[src/rtl/lcd_tgen_seq.sv]
// lcd_tgen_seq: vs/hs/de timing generator for the 320x240 RGB panel path.
// It starts and stops only on frame boundaries and steps a test-pattern index every FRAMES_PER_PAT frames.
module lcd_tgen_seq #(
  parameter int H_SYNC         = 10,
  parameter int H_BP           = 38,
  parameter int H_ACT          = 320,
  parameter int H_FP           = 20,
  parameter int V_SYNC         = 2,
  parameter int V_BP           = 16,
  parameter int V_ACT          = 240,
  parameter int V_FP           = 4,
  parameter int FRAMES_PER_PAT = 60,
  parameter int NUM_PAT        = 4
) (
  input  logic       clk,
  input  logic       rst,
  input  logic       en,
  input  logic       pat_hold,
  output logic       vs_out,
  output logic       hs_out,
  output logic       de_out,
  output logic       frame_start,
  output logic [2:0] pat_sel,
  output logic       busy
);

  localparam logic [1:0] IDLE  = 2'd0;
  localparam logic [1:0] RUN   = 2'd1;
  localparam logic [1:0] DRAIN = 2'd2;

  localparam int H_TOT = H_SYNC + H_BP + H_ACT + H_FP;
  localparam int V_TOT = V_SYNC + V_BP + V_ACT + V_FP;

  localparam logic [9:0] H_LAST   = 10'(H_TOT - 1);
  localparam logic [9:0] V_LAST   = 10'(V_TOT - 1);
  localparam logic [9:0] H_SYNC_C = 10'(H_SYNC);
  localparam logic [9:0] V_SYNC_C = 10'(V_SYNC);
  localparam logic [9:0] H_DE_LO  = 10'(H_SYNC + H_BP);
  localparam logic [9:0] H_DE_HI  = 10'(H_SYNC + H_BP + H_ACT);
  localparam logic [9:0] V_DE_LO  = 10'(V_SYNC + V_BP);
  localparam logic [9:0] V_DE_HI  = 10'(V_SYNC + V_BP + V_ACT);
  localparam logic [7:0] F_LAST   = 8'(FRAMES_PER_PAT - 1);
  localparam logic [2:0] P_LAST   = 3'(NUM_PAT - 1);

  logic [1:0] state_q, state_d;
  logic [9:0] hcnt_q, hcnt_d;
  logic [9:0] vcnt_q, vcnt_d;
  logic [7:0] fcnt_q, fcnt_d;
  logic [2:0] pat_sel_q, pat_sel_d;
  logic       vs_q, vs_d;
  logic       hs_q, hs_d;
  logic       de_q, de_d;
  logic       fs_q, fs_d;
  logic       busy_q, busy_d;

  logic running;
  logic frame_end;

  assign running   = (state_q == RUN) || (state_q == DRAIN);
  assign frame_end = (hcnt_q == H_LAST) && (vcnt_q == V_LAST);

  always_comb begin
    state_d   = state_q;
    hcnt_d    = '0;
    vcnt_d    = '0;
    fcnt_d    = fcnt_q;
    pat_sel_d = pat_sel_q;

    if (running) begin
      if (hcnt_q == H_LAST) begin
        hcnt_d = '0;
        vcnt_d = (vcnt_q == V_LAST) ? '0 : vcnt_q + 10'd1;
      end else begin
        hcnt_d = hcnt_q + 10'd1;
        vcnt_d = vcnt_q;
      end
    end

    // Dropping en never truncates a frame: RUN falls into DRAIN and only frame end returns to IDLE.
    case (state_q)
      IDLE:    if (en) state_d = RUN;
      RUN:     if (!en) state_d = frame_end ? IDLE : DRAIN;
      DRAIN:   if (frame_end) state_d = en ? RUN : IDLE;
      default: state_d = IDLE;
    endcase

    if (running && frame_end && !pat_hold) begin
      if (fcnt_q == F_LAST) begin
        fcnt_d    = '0;
        pat_sel_d = (pat_sel_q == P_LAST) ? '0 : pat_sel_q + 3'd1;
      end else begin
        fcnt_d = fcnt_q + 8'd1;
      end
    end

    hs_d   = running && (hcnt_q < H_SYNC_C);
    vs_d   = running && (vcnt_q < V_SYNC_C);
    de_d   = running && (hcnt_q >= H_DE_LO) && (hcnt_q < H_DE_HI)
                     && (vcnt_q >= V_DE_LO) && (vcnt_q < V_DE_HI);
    fs_d   = running && (hcnt_q == '0) && (vcnt_q == '0);
    busy_d = (state_q != IDLE);
  end

  always_ff @(posedge clk or posedge rst) begin
    if (rst) begin
      state_q   <= IDLE;
      hcnt_q    <= '0;
      vcnt_q    <= '0;
      fcnt_q    <= '0;
      pat_sel_q <= '0;
      vs_q      <= 1'b0;
      hs_q      <= 1'b0;
      de_q      <= 1'b0;
      fs_q      <= 1'b0;
      busy_q    <= 1'b0;
    end else begin
      state_q   <= state_d;
      hcnt_q    <= hcnt_d;
      vcnt_q    <= vcnt_d;
      fcnt_q    <= fcnt_d;
      pat_sel_q <= pat_sel_d;
      vs_q      <= vs_d;
      hs_q      <= hs_d;
      de_q      <= de_d;
      fs_q      <= fs_d;
      busy_q    <= busy_d;
    end
  end

  assign vs_out      = vs_q;
  assign hs_out      = hs_q;
  assign de_out      = de_q;
  assign frame_start = fs_q;
  assign pat_sel     = pat_sel_q;
  assign busy        = busy_q;

endmodule

[config.mk]
export PLATFORM = asap7
export DESIGN_NAME = lcd_tgen_seq
export DESIGN_NICKNAME = d
export VERILOG_FILES = /design/src/rtl/lcd_tgen_seq.sv
export SDC_FILE = /design/constraint.sdc
export NUM_CORES = 1
export LEC_CHECK = 0
export ABC_AREA = 1
export BUFFER_PORTS_ARGS = -buffer_cell BUFx2_ASAP7_75t_R
export CAP_MARGIN = 15
export CORE_UTILIZATION = 66
export CORNER = BC
export DETAILED_ROUTE_END_ITERATION = 12
export PLACE_DENSITY = 0.83
export RECOVER_POWER = 25
export SLEW_MARGIN = 20
export SYNTH_ARGS = -nofsm -noshare
export SYNTH_HDL_FRONTEND = slang
export SYNTH_SLANG_ARGS = --single-unit
[constraint.sdc]
# times in ps, capacitances in fF
create_clock -name clk -period 415 [get_ports clk]
set_input_delay 0 -clock clk [delete_from_list [all_inputs] [get_ports clk]]
set_output_delay 0 -clock clk [all_outputs]
set_load 1 [all_outputs]
==> results of run 1 <==
-- power by group --
part | internal, W | switching, W
clock | 0.0000271 | 0.0000400
sequential | 0.0000899 | 0.00000148
combinational | 0.00000434 | 0.00000904
-- worst register-to-register path: stages (launching register included) --
cell and delay (ps):
DFFASRHQNx1 55, XOR2x2 54, INVx4 20, OR2x2 25
NOR3x1 50, XNOR2x2 38
-- metrics by stage --
stage	utilization (%)	worst slack, ps
final	77.2	163
after global routing	77.2	157
after CTS	77.2	164
after detailed placement	75.5	167
after global placement	75.5	170
after floorplan	-	221
-- placed cells by master, fill, tap and decap left out, types with 2 or more instances in the layout --
cell type	count
OA21x2	4
OAI21x1	17
DFFASRHQNx1	38
NOR3x1	4
XOR2x2	9
BUFx2	20
TIEHIx1	38
OR3x1	3
NAND2x1	28
AOI21x1	9
OR4x1	5
NAND2x2	8
NOR2x1	32
AND2x2	8
INVx2	4
AO21x1	10
NAND3x2	2
AND3x1	11
AND4x1	3
INVx1	32
AO22x1	2
NOR2x2	2
-- registers in the layout, indices dropped and copies added (netlist names) --
register	cells
hcnt_q	10
vcnt_q	10
fcnt_q	8
pat_sel	3
state_q	2
busy	1
de_out	1
frame_start	1
hs_out	1
vs_out	1
-- logic make-up after synthesis --
| logic type | Yosys count |
|---|---|
| other | 1 |
| and+or+nand+nor | 112 |
| DFF | 38 |
| AOI/OAI and AO/OA | 43 |
| buffers and inverters | 40 |
| xor gates and xnor gates | 10 |
-- area by class of cell --
type	count	area [um2]	area share, %
clock buffers	6	0.539	1.39
well taps	52	1.52	3.90
tie cells	38	1.66	4.27
repair buffers	15	1.09	2.81
inverters	38	1.79	4.61
flip-flops and latches	38	14.4	37.0
multi-input cells	165	17.9	46.0
-- how the worst max path moves through the flow --
stage | end | slack, ps | depth (start not counted)
after floorplan | pat_sel[0] | 221 | 7
final | fcnt_q[0] | 163 | 5
after global routing | fcnt_q[0] | 157 | 5
after detailed placement | fcnt_q[0] | 167 | 5
after CTS | fcnt_q[0] | 164 | 5
after global placement | fcnt_q[0] | 170 | 5
-- routing by layer --
| layer | part of all wire (%) | track usage (%) | up-vias |
|---|---|---|---|
| M1 | - | - | 853 |
| M6 | 0 | 0 | 0 |
| M3 | 50 | 15.8 | 133 |
| M4 | 10 | 2.28 | 11 |
| M2 | 38 | 20.4 | 1242 |
| M5 | 1.7 | 1.84 | 0 |
| M7 | 0 | 0 | - |
==> flow_metrics.env, run 1 <==
export IMPL_detail_route_antenna_nets=0
export IMPL_yosys_area_share_simple_pct=33.6
export IMPL_synth_adder_area_share_pct=0
export IMPL_fin_area_um2=38.9
export IMPL_worstReg2RegStart="state_q[1]"
export IMPL_start_util_pct=68.2
export IMPL_dr_wl_m4_um=54
export IMPL_placed_area_um2=38.1
export IMPL_hp_start="pat_hold"
export IMPL_min_to="fcnt_q[7]"
export IMPL_grt_total_usage_pct=8.25
export IMPL_yosys_area_top_type="DFFASRHQNx1"
export IMPL_cts_max_level=2
export IMPL_cts_made_buffers=5
export IMPL_detail_route_wl_per_cell_um=1.53
export IMPL_place_inst=342
export IMPL_cp_arrival_ps=277
export IMPL_slew_limit_headroom_pct=27.9
export IMPL_syn_area_um2=34.4
export IMPL_critPathLaunch="state_q[1]"
export IMPL_ys_seq_elements=38
export IMPL_core_um2=50.4
export IMPL_hpwl_um=411
export IMPL_grt_max_degree=39
export IMPL_io_pins=12
export IMPL_final_cells=352
export IMPL_area_delta_synth_final_pct=13.2
export IMPL_p_leak_nw=20.2
export IMPL_synth_xor_area_share_pct=4.67
export IMPL_endpoint_kind="flop"
export IMPL_hold_path_depth=5
export IMPL_gp_congestion=0.549
export IMPL_max_cap_violations=0
export IMPL_first_pass_iters=2
export IMPL_ctsHoldBuffers=4
export IMPL_finalCritPeriodShare_pct=60.8
export IMPL_overflow=0
export IMPL_async_flop_share_pct=100
export IMPL_ff2ff_setup_slack_ps=163
export IMPL_fp_row_count=26
export IMPL_ir_drop_uv=1790
export IMPL_drive_gt1_share_pct=21.3
export IMPL_io_buffers=11
export IMPL_whs_ps=6.89
export IMPL_hold_path_class="in -> reg"
export IMPL_fin_setup_tns_ps=0
export IMPL_cts_tree="done"
export IMPL_grt_setup_unrepaired="no"
export IMPL_drc=0
export IMPL_cts_clk_slew_worst_paths_ps=21
export IMPL_fmax_mhz=3960
export IMPL_post_synth_cell_area_avg_um2=0.141
export IMPL_worstSkewPairLatency_ps=37
export IMPL_grt_pass1_wl_um=911
export IMPL_status="finished, final reports clean"
export IMPL_critPathTopFamily="XOR/XNOR gates"
export IMPL_nets=305
export IMPL_synth_most_common_cell="DFFASRHQNx1"
export IMPL_synth_compound_area_share_pct=13.8
export IMPL_route_m3_wl_um=268
export IMPL_dr_first_iter_drc_count=15
export IMPL_tightest_slew_ps=231
export IMPL_die_y_um=9.22
export IMPL_start_kind="flop"
export IMPL_synthDistinctLibCells=33
export IMPL_cp_required_ps=440
export IMPL_viasPerCell=6.36
export IMPL_hold_viol=0
export IMPL_setup_viol=0
export IMPL_diodes=0
export IMPL_syn_inst=244
export IMPL_yosysWarnings=1
export IMPL_skew_ps=3.71
export IMPL_path_cells="XOR2x2 -> INVx4 -> OR2x2 -> NOR3x1 -> XNOR2x2"
export IMPL_die_w_um=9.22
export IMPL_synth_comb_area_leader="simple AND/OR/NAND/NOR gates"
export IMPL_p_total_w=0.000172
export IMPL_wirelength_m2_um=204
export IMPL_period_needed_ps=252
export IMPL_cts_resized=0
export IMPL_clock_sinks=38
export IMPL_reg2reg_depth=5
export IMPL_path_class="reg -> reg"
export IMPL_synth_flop_cell="DFFASRHQNx1"
export IMPL_critPathMaxFanout=14
export IMPL_cts_setup_buffers=0
export IMPL_synth_seq_area_share_pct=41.9
export IMPL_cpPeakStageDelay_ps=55
export IMPL_crit_buf_inv=1
export IMPL_vias=2239
export IMPL_p_per_area_nw_per_um2=4420
export IMPL_first_global_vias=1992
export IMPL_reg2reg_to="fcnt_q[0]"
export IMPL_synth_top_cells_by_count="DFFASRHQNx1, INVx1, NOR2x1, NAND2x1, OAI21x1"
export IMPL_synth_top_area_share_pct=41.9
export IMPL_slowest_stage="DFFASRHQNx1"
export IMPL_detail_route_wirelength_um=537
export IMPL_cts_max_path_buffers=2
export IMPL_cts_root_buffer="BUFx2"
export IMPL_die_area_um2=84.9
export IMPL_fillers=255
export IMPL_netlist_top_cells_area="DFFASRHQNx1, NOR2x1, NAND2x1"
export IMPL_drv_slew=0
No activity file was read; power rests on OpenSTA's default activity.
==> inputs of run 2 (changes only) <==
Settings changed: CORE_UTILIZATION 66 to 55, PLACE_DENSITY 0.83 to 0.73.
Clock period 415 ps to 225 ps, I/O delays scaled along.
==> run 2 against run 1 <==
Net effect: die area increased by 16%; design area grew 3.5%; register-to-register slack got worse by 140 ps; core utilization is 9.1 points lower; combinational power increased by 92%; clock skew fell by 0.25 ps; total power up 120%; critical endpoint is now pat_sel[0]; largest power group is now the clock network; highest routed layer unchanged.
==> flow_metrics.env, run 2 (synthesized netlist as in run 1, its figures left out) <==
export IMPL_status="finished, final reports clean"
export IMPL_cts_made_buffers=5
export IMPL_cpMostUsedCell="NAND2x2"
export IMPL_grt_max_degree=39
export IMPL_tightest_slew_ps=120
export IMPL_reg2reg_to="pat_sel[0]"
export IMPL_drc=0
export IMPL_grt_total_usage_pct=7.16
export IMPL_core_um2=59.2
export IMPL_start_kind="flop"
export IMPL_cts_max_level=2
export IMPL_area_delta_synth_final_pct=17.2
export IMPL_slowest_stage="DFFASRHQNx1"
export IMPL_io_pins=12
export IMPL_first_pass_iters=3
export IMPL_detail_route_wirelength_um=529
export IMPL_intPower_w=0.000267
export IMPL_gp_congestion=0.532
export IMPL_p_per_area_nw_per_um2=9240
export IMPL_skew_ps=3.46
export IMPL_die_w_um=9.90
export IMPL_hpwl_um=413
export IMPL_max_cap_violations=0
export IMPL_cts_max_path_buffers=2
export IMPL_first_global_vias=1947
export IMPL_ff2ff_setup_slack_ps=21
export IMPL_die_y_um=9.90
export IMPL_swShare_pct=28.3
export IMPL_drive_gt1_share_pct=24.4
export IMPL_endpoint_kind="flop"
export IMPL_period_needed_ps=204
export IMPL_dr_first_iter_drc_count=45
export IMPL_most_common_layout_cells="DFFASRHQNx1, TIEHIx1, INVx1, NOR2x1, NAND2x1"
export IMPL_die_area_um2=98.1
export IMPL_p_leak_nw=21.8
export IMPL_io_buffers=11
export IMPL_slew_limit_headroom_pct=62.6
export IMPL_cts_tree="done"
export IMPL_hold_path_class="in -> reg"
export IMPL_fmax_mhz=4900
export IMPL_switchingPower_w=0.000105
export IMPL_nets=315
export IMPL_critPathLaunch="hcnt_q[4]"
export IMPL_place_inst=354
export IMPL_combinationalPowerShare_pct=6.9
export IMPL_worstReg2RegStart="hcnt_q[4]"
export IMPL_critPathMaxFanout=7
export IMPL_cts_clk_slew_worst_paths_ps=27
export IMPL_p_total_w=0.000372
export IMPL_grt_pass1_wl_um=894
export IMPL_cp_arrival_ps=230
export IMPL_fin_setup_tns_ps=0
export IMPL_worstSkewPairLatency_ps=39
export IMPL_cp_required_ps=251
export IMPL_grt_setup_unrepaired="no"
export IMPL_cts_root_buffer="BUFx2"
export IMPL_final_cells=368
export IMPL_finalCritPeriodShare_pct=90.6
export IMPL_hold_viol=0
export IMPL_ir_drop_uv=2800
export IMPL_fp_row_count=28
export IMPL_path_cells="NAND2x2 -> NOR3x2 -> NAND2x2 -> NOR2x2 -> NAND2x2 -> OAI21x1 -> NAND2x2"
export IMPL_detail_route_antenna_nets=0
export IMPL_reg2reg_depth=7
export IMPL_start_util_pct=58.1
export IMPL_clock_sinks=38
export IMPL_cpPeakStageDelay_ps=61
export IMPL_p_seq_share_pct=45.2
export IMPL_diodes=0
export IMPL_clkPwrFrac_pct=47.9
export IMPL_viasPerCell=5.99
export IMPL_setup_viol=0
export IMPL_vias=2203
export IMPL_path_class="reg -> reg"
export IMPL_cts_setup_buffers=0
export IMPL_detail_route_wl_per_cell_um=1.44
export IMPL_whs_ps=2.45
export IMPL_crit_end="pat_sel[0]"
export IMPL_overflow=0
export IMPL_drv_slew=0
export IMPL_reg_top3="hcnt_q: 10 flops, vcnt_q: 10 flops, fcnt_q: 8 flops"
run 2: changes by cell type in the layout (fill, tap and decap cells not counted), sizes merged:
cell  before  now
BUF       21   32
INV       38   39
run 2: cell type report:
cell class,count,area (um2)
sequential,38,14.4
inverter,38,1.79
clock buffer,7,0.831
fill,333,18.9
multi-input combinational,165,17.9
tap,56,1.63
timing repair buffer,25,1.98
clock inverter,1,0.0729
tie,38,1.66
run 2: worst min-delay path by stage:
stage	slack [ps]	endpoint	from	depth (start not counted)
6_report	2	fcnt_q[7]	pat_hold	5
5_1_grt	0.4	fcnt_q[7]	pat_hold	5
3_3_place_gp	16	state_q[1]	en	2
4_1_cts	1	fcnt_q[7]	pat_hold	5
3_5_place_dp	16	state_q[1]	en	2
2_1_floorplan	0.5	state_q[1]	en	1
run 2: per-stage QoR:
| step | area (um2) | utilization, % | setup slack (ps) |
|---|---|---|---|
| detailed placement | 39.0 | 65.8 | 24.8 |
| floorplan | 36.0 | - | 31.3 |
| finish | 40.3 | 68.1 | 21.1 |
| CTS | 40.3 | 68.1 | 20.9 |
| global route | 40.3 | 68.1 | 12.5 |
| global placement | 39.0 | 65.8 | 26.9 |
run 2: timing repair:
action | 4_1_cts | 5_1_grt
gates resized for setup | 0 | 0
endpoints found under the hold margin | 40 | 0
hold buffers | 6 | 0
endpoints found under the setup margin | 0 | 0
run 2: critical path: cells and delay by family, from the launching register on:
| family | cells | cell delay [ps] |
|---|---|---|
| AO/OA/AOI/OAI | 1 | 13 |
| flip-flops | 1 | 61 |
| AND/OR/NAND/NOR | 6 | 115 |
run 2: layer usage:
| layer | global-route usage (%) | vias up | routed length (um) |
|---|---|---|---|
| M1 | - | 874 | - |
| M2 | 18.0 | 1223 | 231 |
| M3 | 13.3 | 93 | 246 |
| M4 | 1.94 | 13 | 41 |
| M5 | 1.89 | 0 | 10 |
| M6 | 0 | 0 | 0 |
| M7 | 0 | - | 0 |
run 2: power by group through the flow:
| stage | clock network (W) | logic [W] | registers [W] |
|---|---|---|---|
| 2_1_floorplan | 0 | 0.0000205 | 0.000174 |
| 3_3_place_gp | 0 | 0.0000236 | 0.000174 |
| 3_5_place_dp | 0 | 0.0000238 | 0.000174 |
| 4_1_cts | 0.000180 | 0.0000257 | 0.000168 |
| 5_1_grt | 0.000189 | 0.0000273 | 0.000168 |
| 6_report | 0.000178 | 0.0000257 | 0.000168 |
==> inputs of run 3 (changes only) <==
Settings changed: CORE_UTILIZATION 55 to 45, PLACE_DENSITY 0.73 to 0.62.
==> run 3 against run 2 <==
Net effect: non-clock buffer count unchanged; die area increased by 18%; total power fell by 16%; clock-buffer cell count unchanged; worst hold slack improved by 8.7 ps; combinational power grew 2%; sequential power hardly changed; clock skew barely moved; first-iteration DRC count grew 8.9%; routed wire length increased by 6.6%; setup slack worse by 1.1 ps; via count shrank 2.3%; critical endpoint is now pat_sel[1]; largest power group is now sequential cells.
==> flow_metrics.env, run 3 (synthesized netlist as in run 1, its figures left out) <==
export IMPL_status="finished, final reports clean"
export IMPL_io_pins=12
export IMPL_grt_setup_unrepaired="no"
export IMPL_p_total_w=0.000314
export IMPL_grt_max_degree=39
export IMPL_gp_congestion=0.521
export IMPL_dr_first_iter_drc_count=49
export IMPL_cts_setup_buffers=0
export IMPL_endpoint_kind="flop"
export IMPL_path_class="reg -> reg"
export IMPL_drc=0
export IMPL_grt_total_usage_pct=6.63
export IMPL_reg_top3="hcnt_q: 10 flops, vcnt_q: 10 flops, fcnt_q: 8 flops"
export IMPL_cts_max_level=2
export IMPL_cts_tree="done"
export IMPL_vias=2152
export IMPL_drive_gt1_share_pct=24.1
export IMPL_cts_max_path_buffers=2
export IMPL_finalCritPeriodShare_pct=91.1
export IMPL_io_buffers=11
export IMPL_ir_drop_uv=2060
export IMPL_die_w_um=10.7
export IMPL_detail_route_antenna_nets=0
export IMPL_fin_area_um2=40.1
export IMPL_cts_root_buffer="BUFx2"
export IMPL_max_cap_violations=0
export IMPL_hold_viol=0
export IMPL_area_delta_synth_final_pct=16.5
export IMPL_whs_ps=11.1
export IMPL_die_area_um2=115
export IMPL_fin_setup_tns_ps=0
export IMPL_p_leak_nw=21.1
export IMPL_start_util_pct=45.7
export IMPL_viasPerCell=5.74
export IMPL_skew_ps=3.44
export IMPL_grt_pass1_wl_um=961
export IMPL_first_global_vias=2103
export IMPL_detail_route_wirelength_um=564
export IMPL_p_per_area_nw_per_um2=7850
export IMPL_cp_required_ps=251
export IMPL_fmax_mhz=4880
export IMPL_cts_clk_slew_worst_paths_ps=24
export IMPL_hold_path_class="in -> reg"
export IMPL_die_y_um=10.7
export IMPL_nets=315
export IMPL_overflow=0
export IMPL_slew_limit_headroom_pct=59.7
export IMPL_hpwl_um=433
export IMPL_cts_made_buffers=5
export IMPL_first_pass_iters=2
export IMPL_fp_row_count=32
export IMPL_preCtsSetupSlack_ps=23.6
export IMPL_critPathMaxFanout=7
export IMPL_cts_resized=0
export IMPL_cp_arrival_ps=231
export IMPL_worstSkewPairLatency_ps=39
export IMPL_fillers=417
export IMPL_most_common_layout_cells="DFFASRHQNx1, TIEHIx1, INVx1, NOR2x1, NAND2x1"
export IMPL_setup_viol=0
export IMPL_placed_area_um2=39.0
export IMPL_multiInputGateArea_um2=17.9
export IMPL_setup_ws_ps=19.9
export IMPL_detail_route_wl_per_cell_um=1.50
export IMPL_diodes=0
export IMPL_seq_area_um2=14.4
export IMPL_core_um2=75.1
export IMPL_start_kind="flop"
export IMPL_clock_sinks=38
export IMPL_period_needed_ps=205
export IMPL_tightest_slew_ps=129
export IMPL_drv_slew=0
==> run 3: cell count changes in the layout (fill, tap and decap cells not counted), sizes merged <==
cell	previous run	this run
INV	39	38
==> run 3: critical path, cell delays in order, from the launching register on <==
cell	delay [ps]
DFFASRHQNx1	61
NAND2x2	22
NOR3x2	18
NAND2x2	22
NOR2x2	19
NAND2x2	23
OAI21x1	13
NAND2x2	10
==> run 3: cell type report <==
class                           instances  area share, %
Clock buffer                            7           1.27
Inverter                               38           4.48
Multi-Input combinational cell        165           44.7
Sequential cell                        38           36.0
Tap cell                               64           4.66
Tie cell                               38           4.15
Timing Repair Buffer                   25           4.77
==> run 3: timing repair <==
action                                  4_1_cts  5_1_grt
endpoints found under the setup margin        0        0
hold buffers                                  7        0
hold endpoints to repair                     41        0
==> run 3: routing by layer <==
metal / wire (um) / vias up / track usage [%]
M7: 0 / - / 0
M6: 0 / 0 / 0
M5: 13 / 0 / 1.60
M4: 29 / 14 / 2.04
M3: 284 / 52 / 13.3
M2: 237 / 1212 / 15.4
M1: - / 874 / -
==> run 3: per-stage QoR <==
step | cells | utilization (%)
final | 375 | 53.3
after global routing | 375 | 53.3
after global placement | 361 | 52.0
after detailed placement | 361 | 52.0
after floorplan | 281 | -
after CTS | 375 | 53.3
==> run 3: path summary, 6_finish.rpt <==
check	startpoint	endpoint	slack [ps]	cells after the start
worst max-delay path	hcnt_q[4]	pat_sel[1]	20	7
worst min-delay path	pat_hold	fcnt_q[6]	11	5
worst max register to register	hcnt_q[4]	pat_sel[1]	20	7
worst min register to register	pat_sel[2]	pat_sel[2]	37	1
max in group asynchronous	rst	vcnt_q[4]	177	5
min in group asynchronous	rst	fcnt_q[2]	22	5
==> run 3: report_power, final <==
group	total (W)	leakage, nW	switching [W]	internal, W
Clock	0.000120	0.304	0.0000786	0.0000413
Combinational	0.0000262	16.7	0.0000170	0.00000918
Sequential	0.000168	4.17	0.00000267	0.000166
Total	0.000314	21.1	0.0000983	0.000216
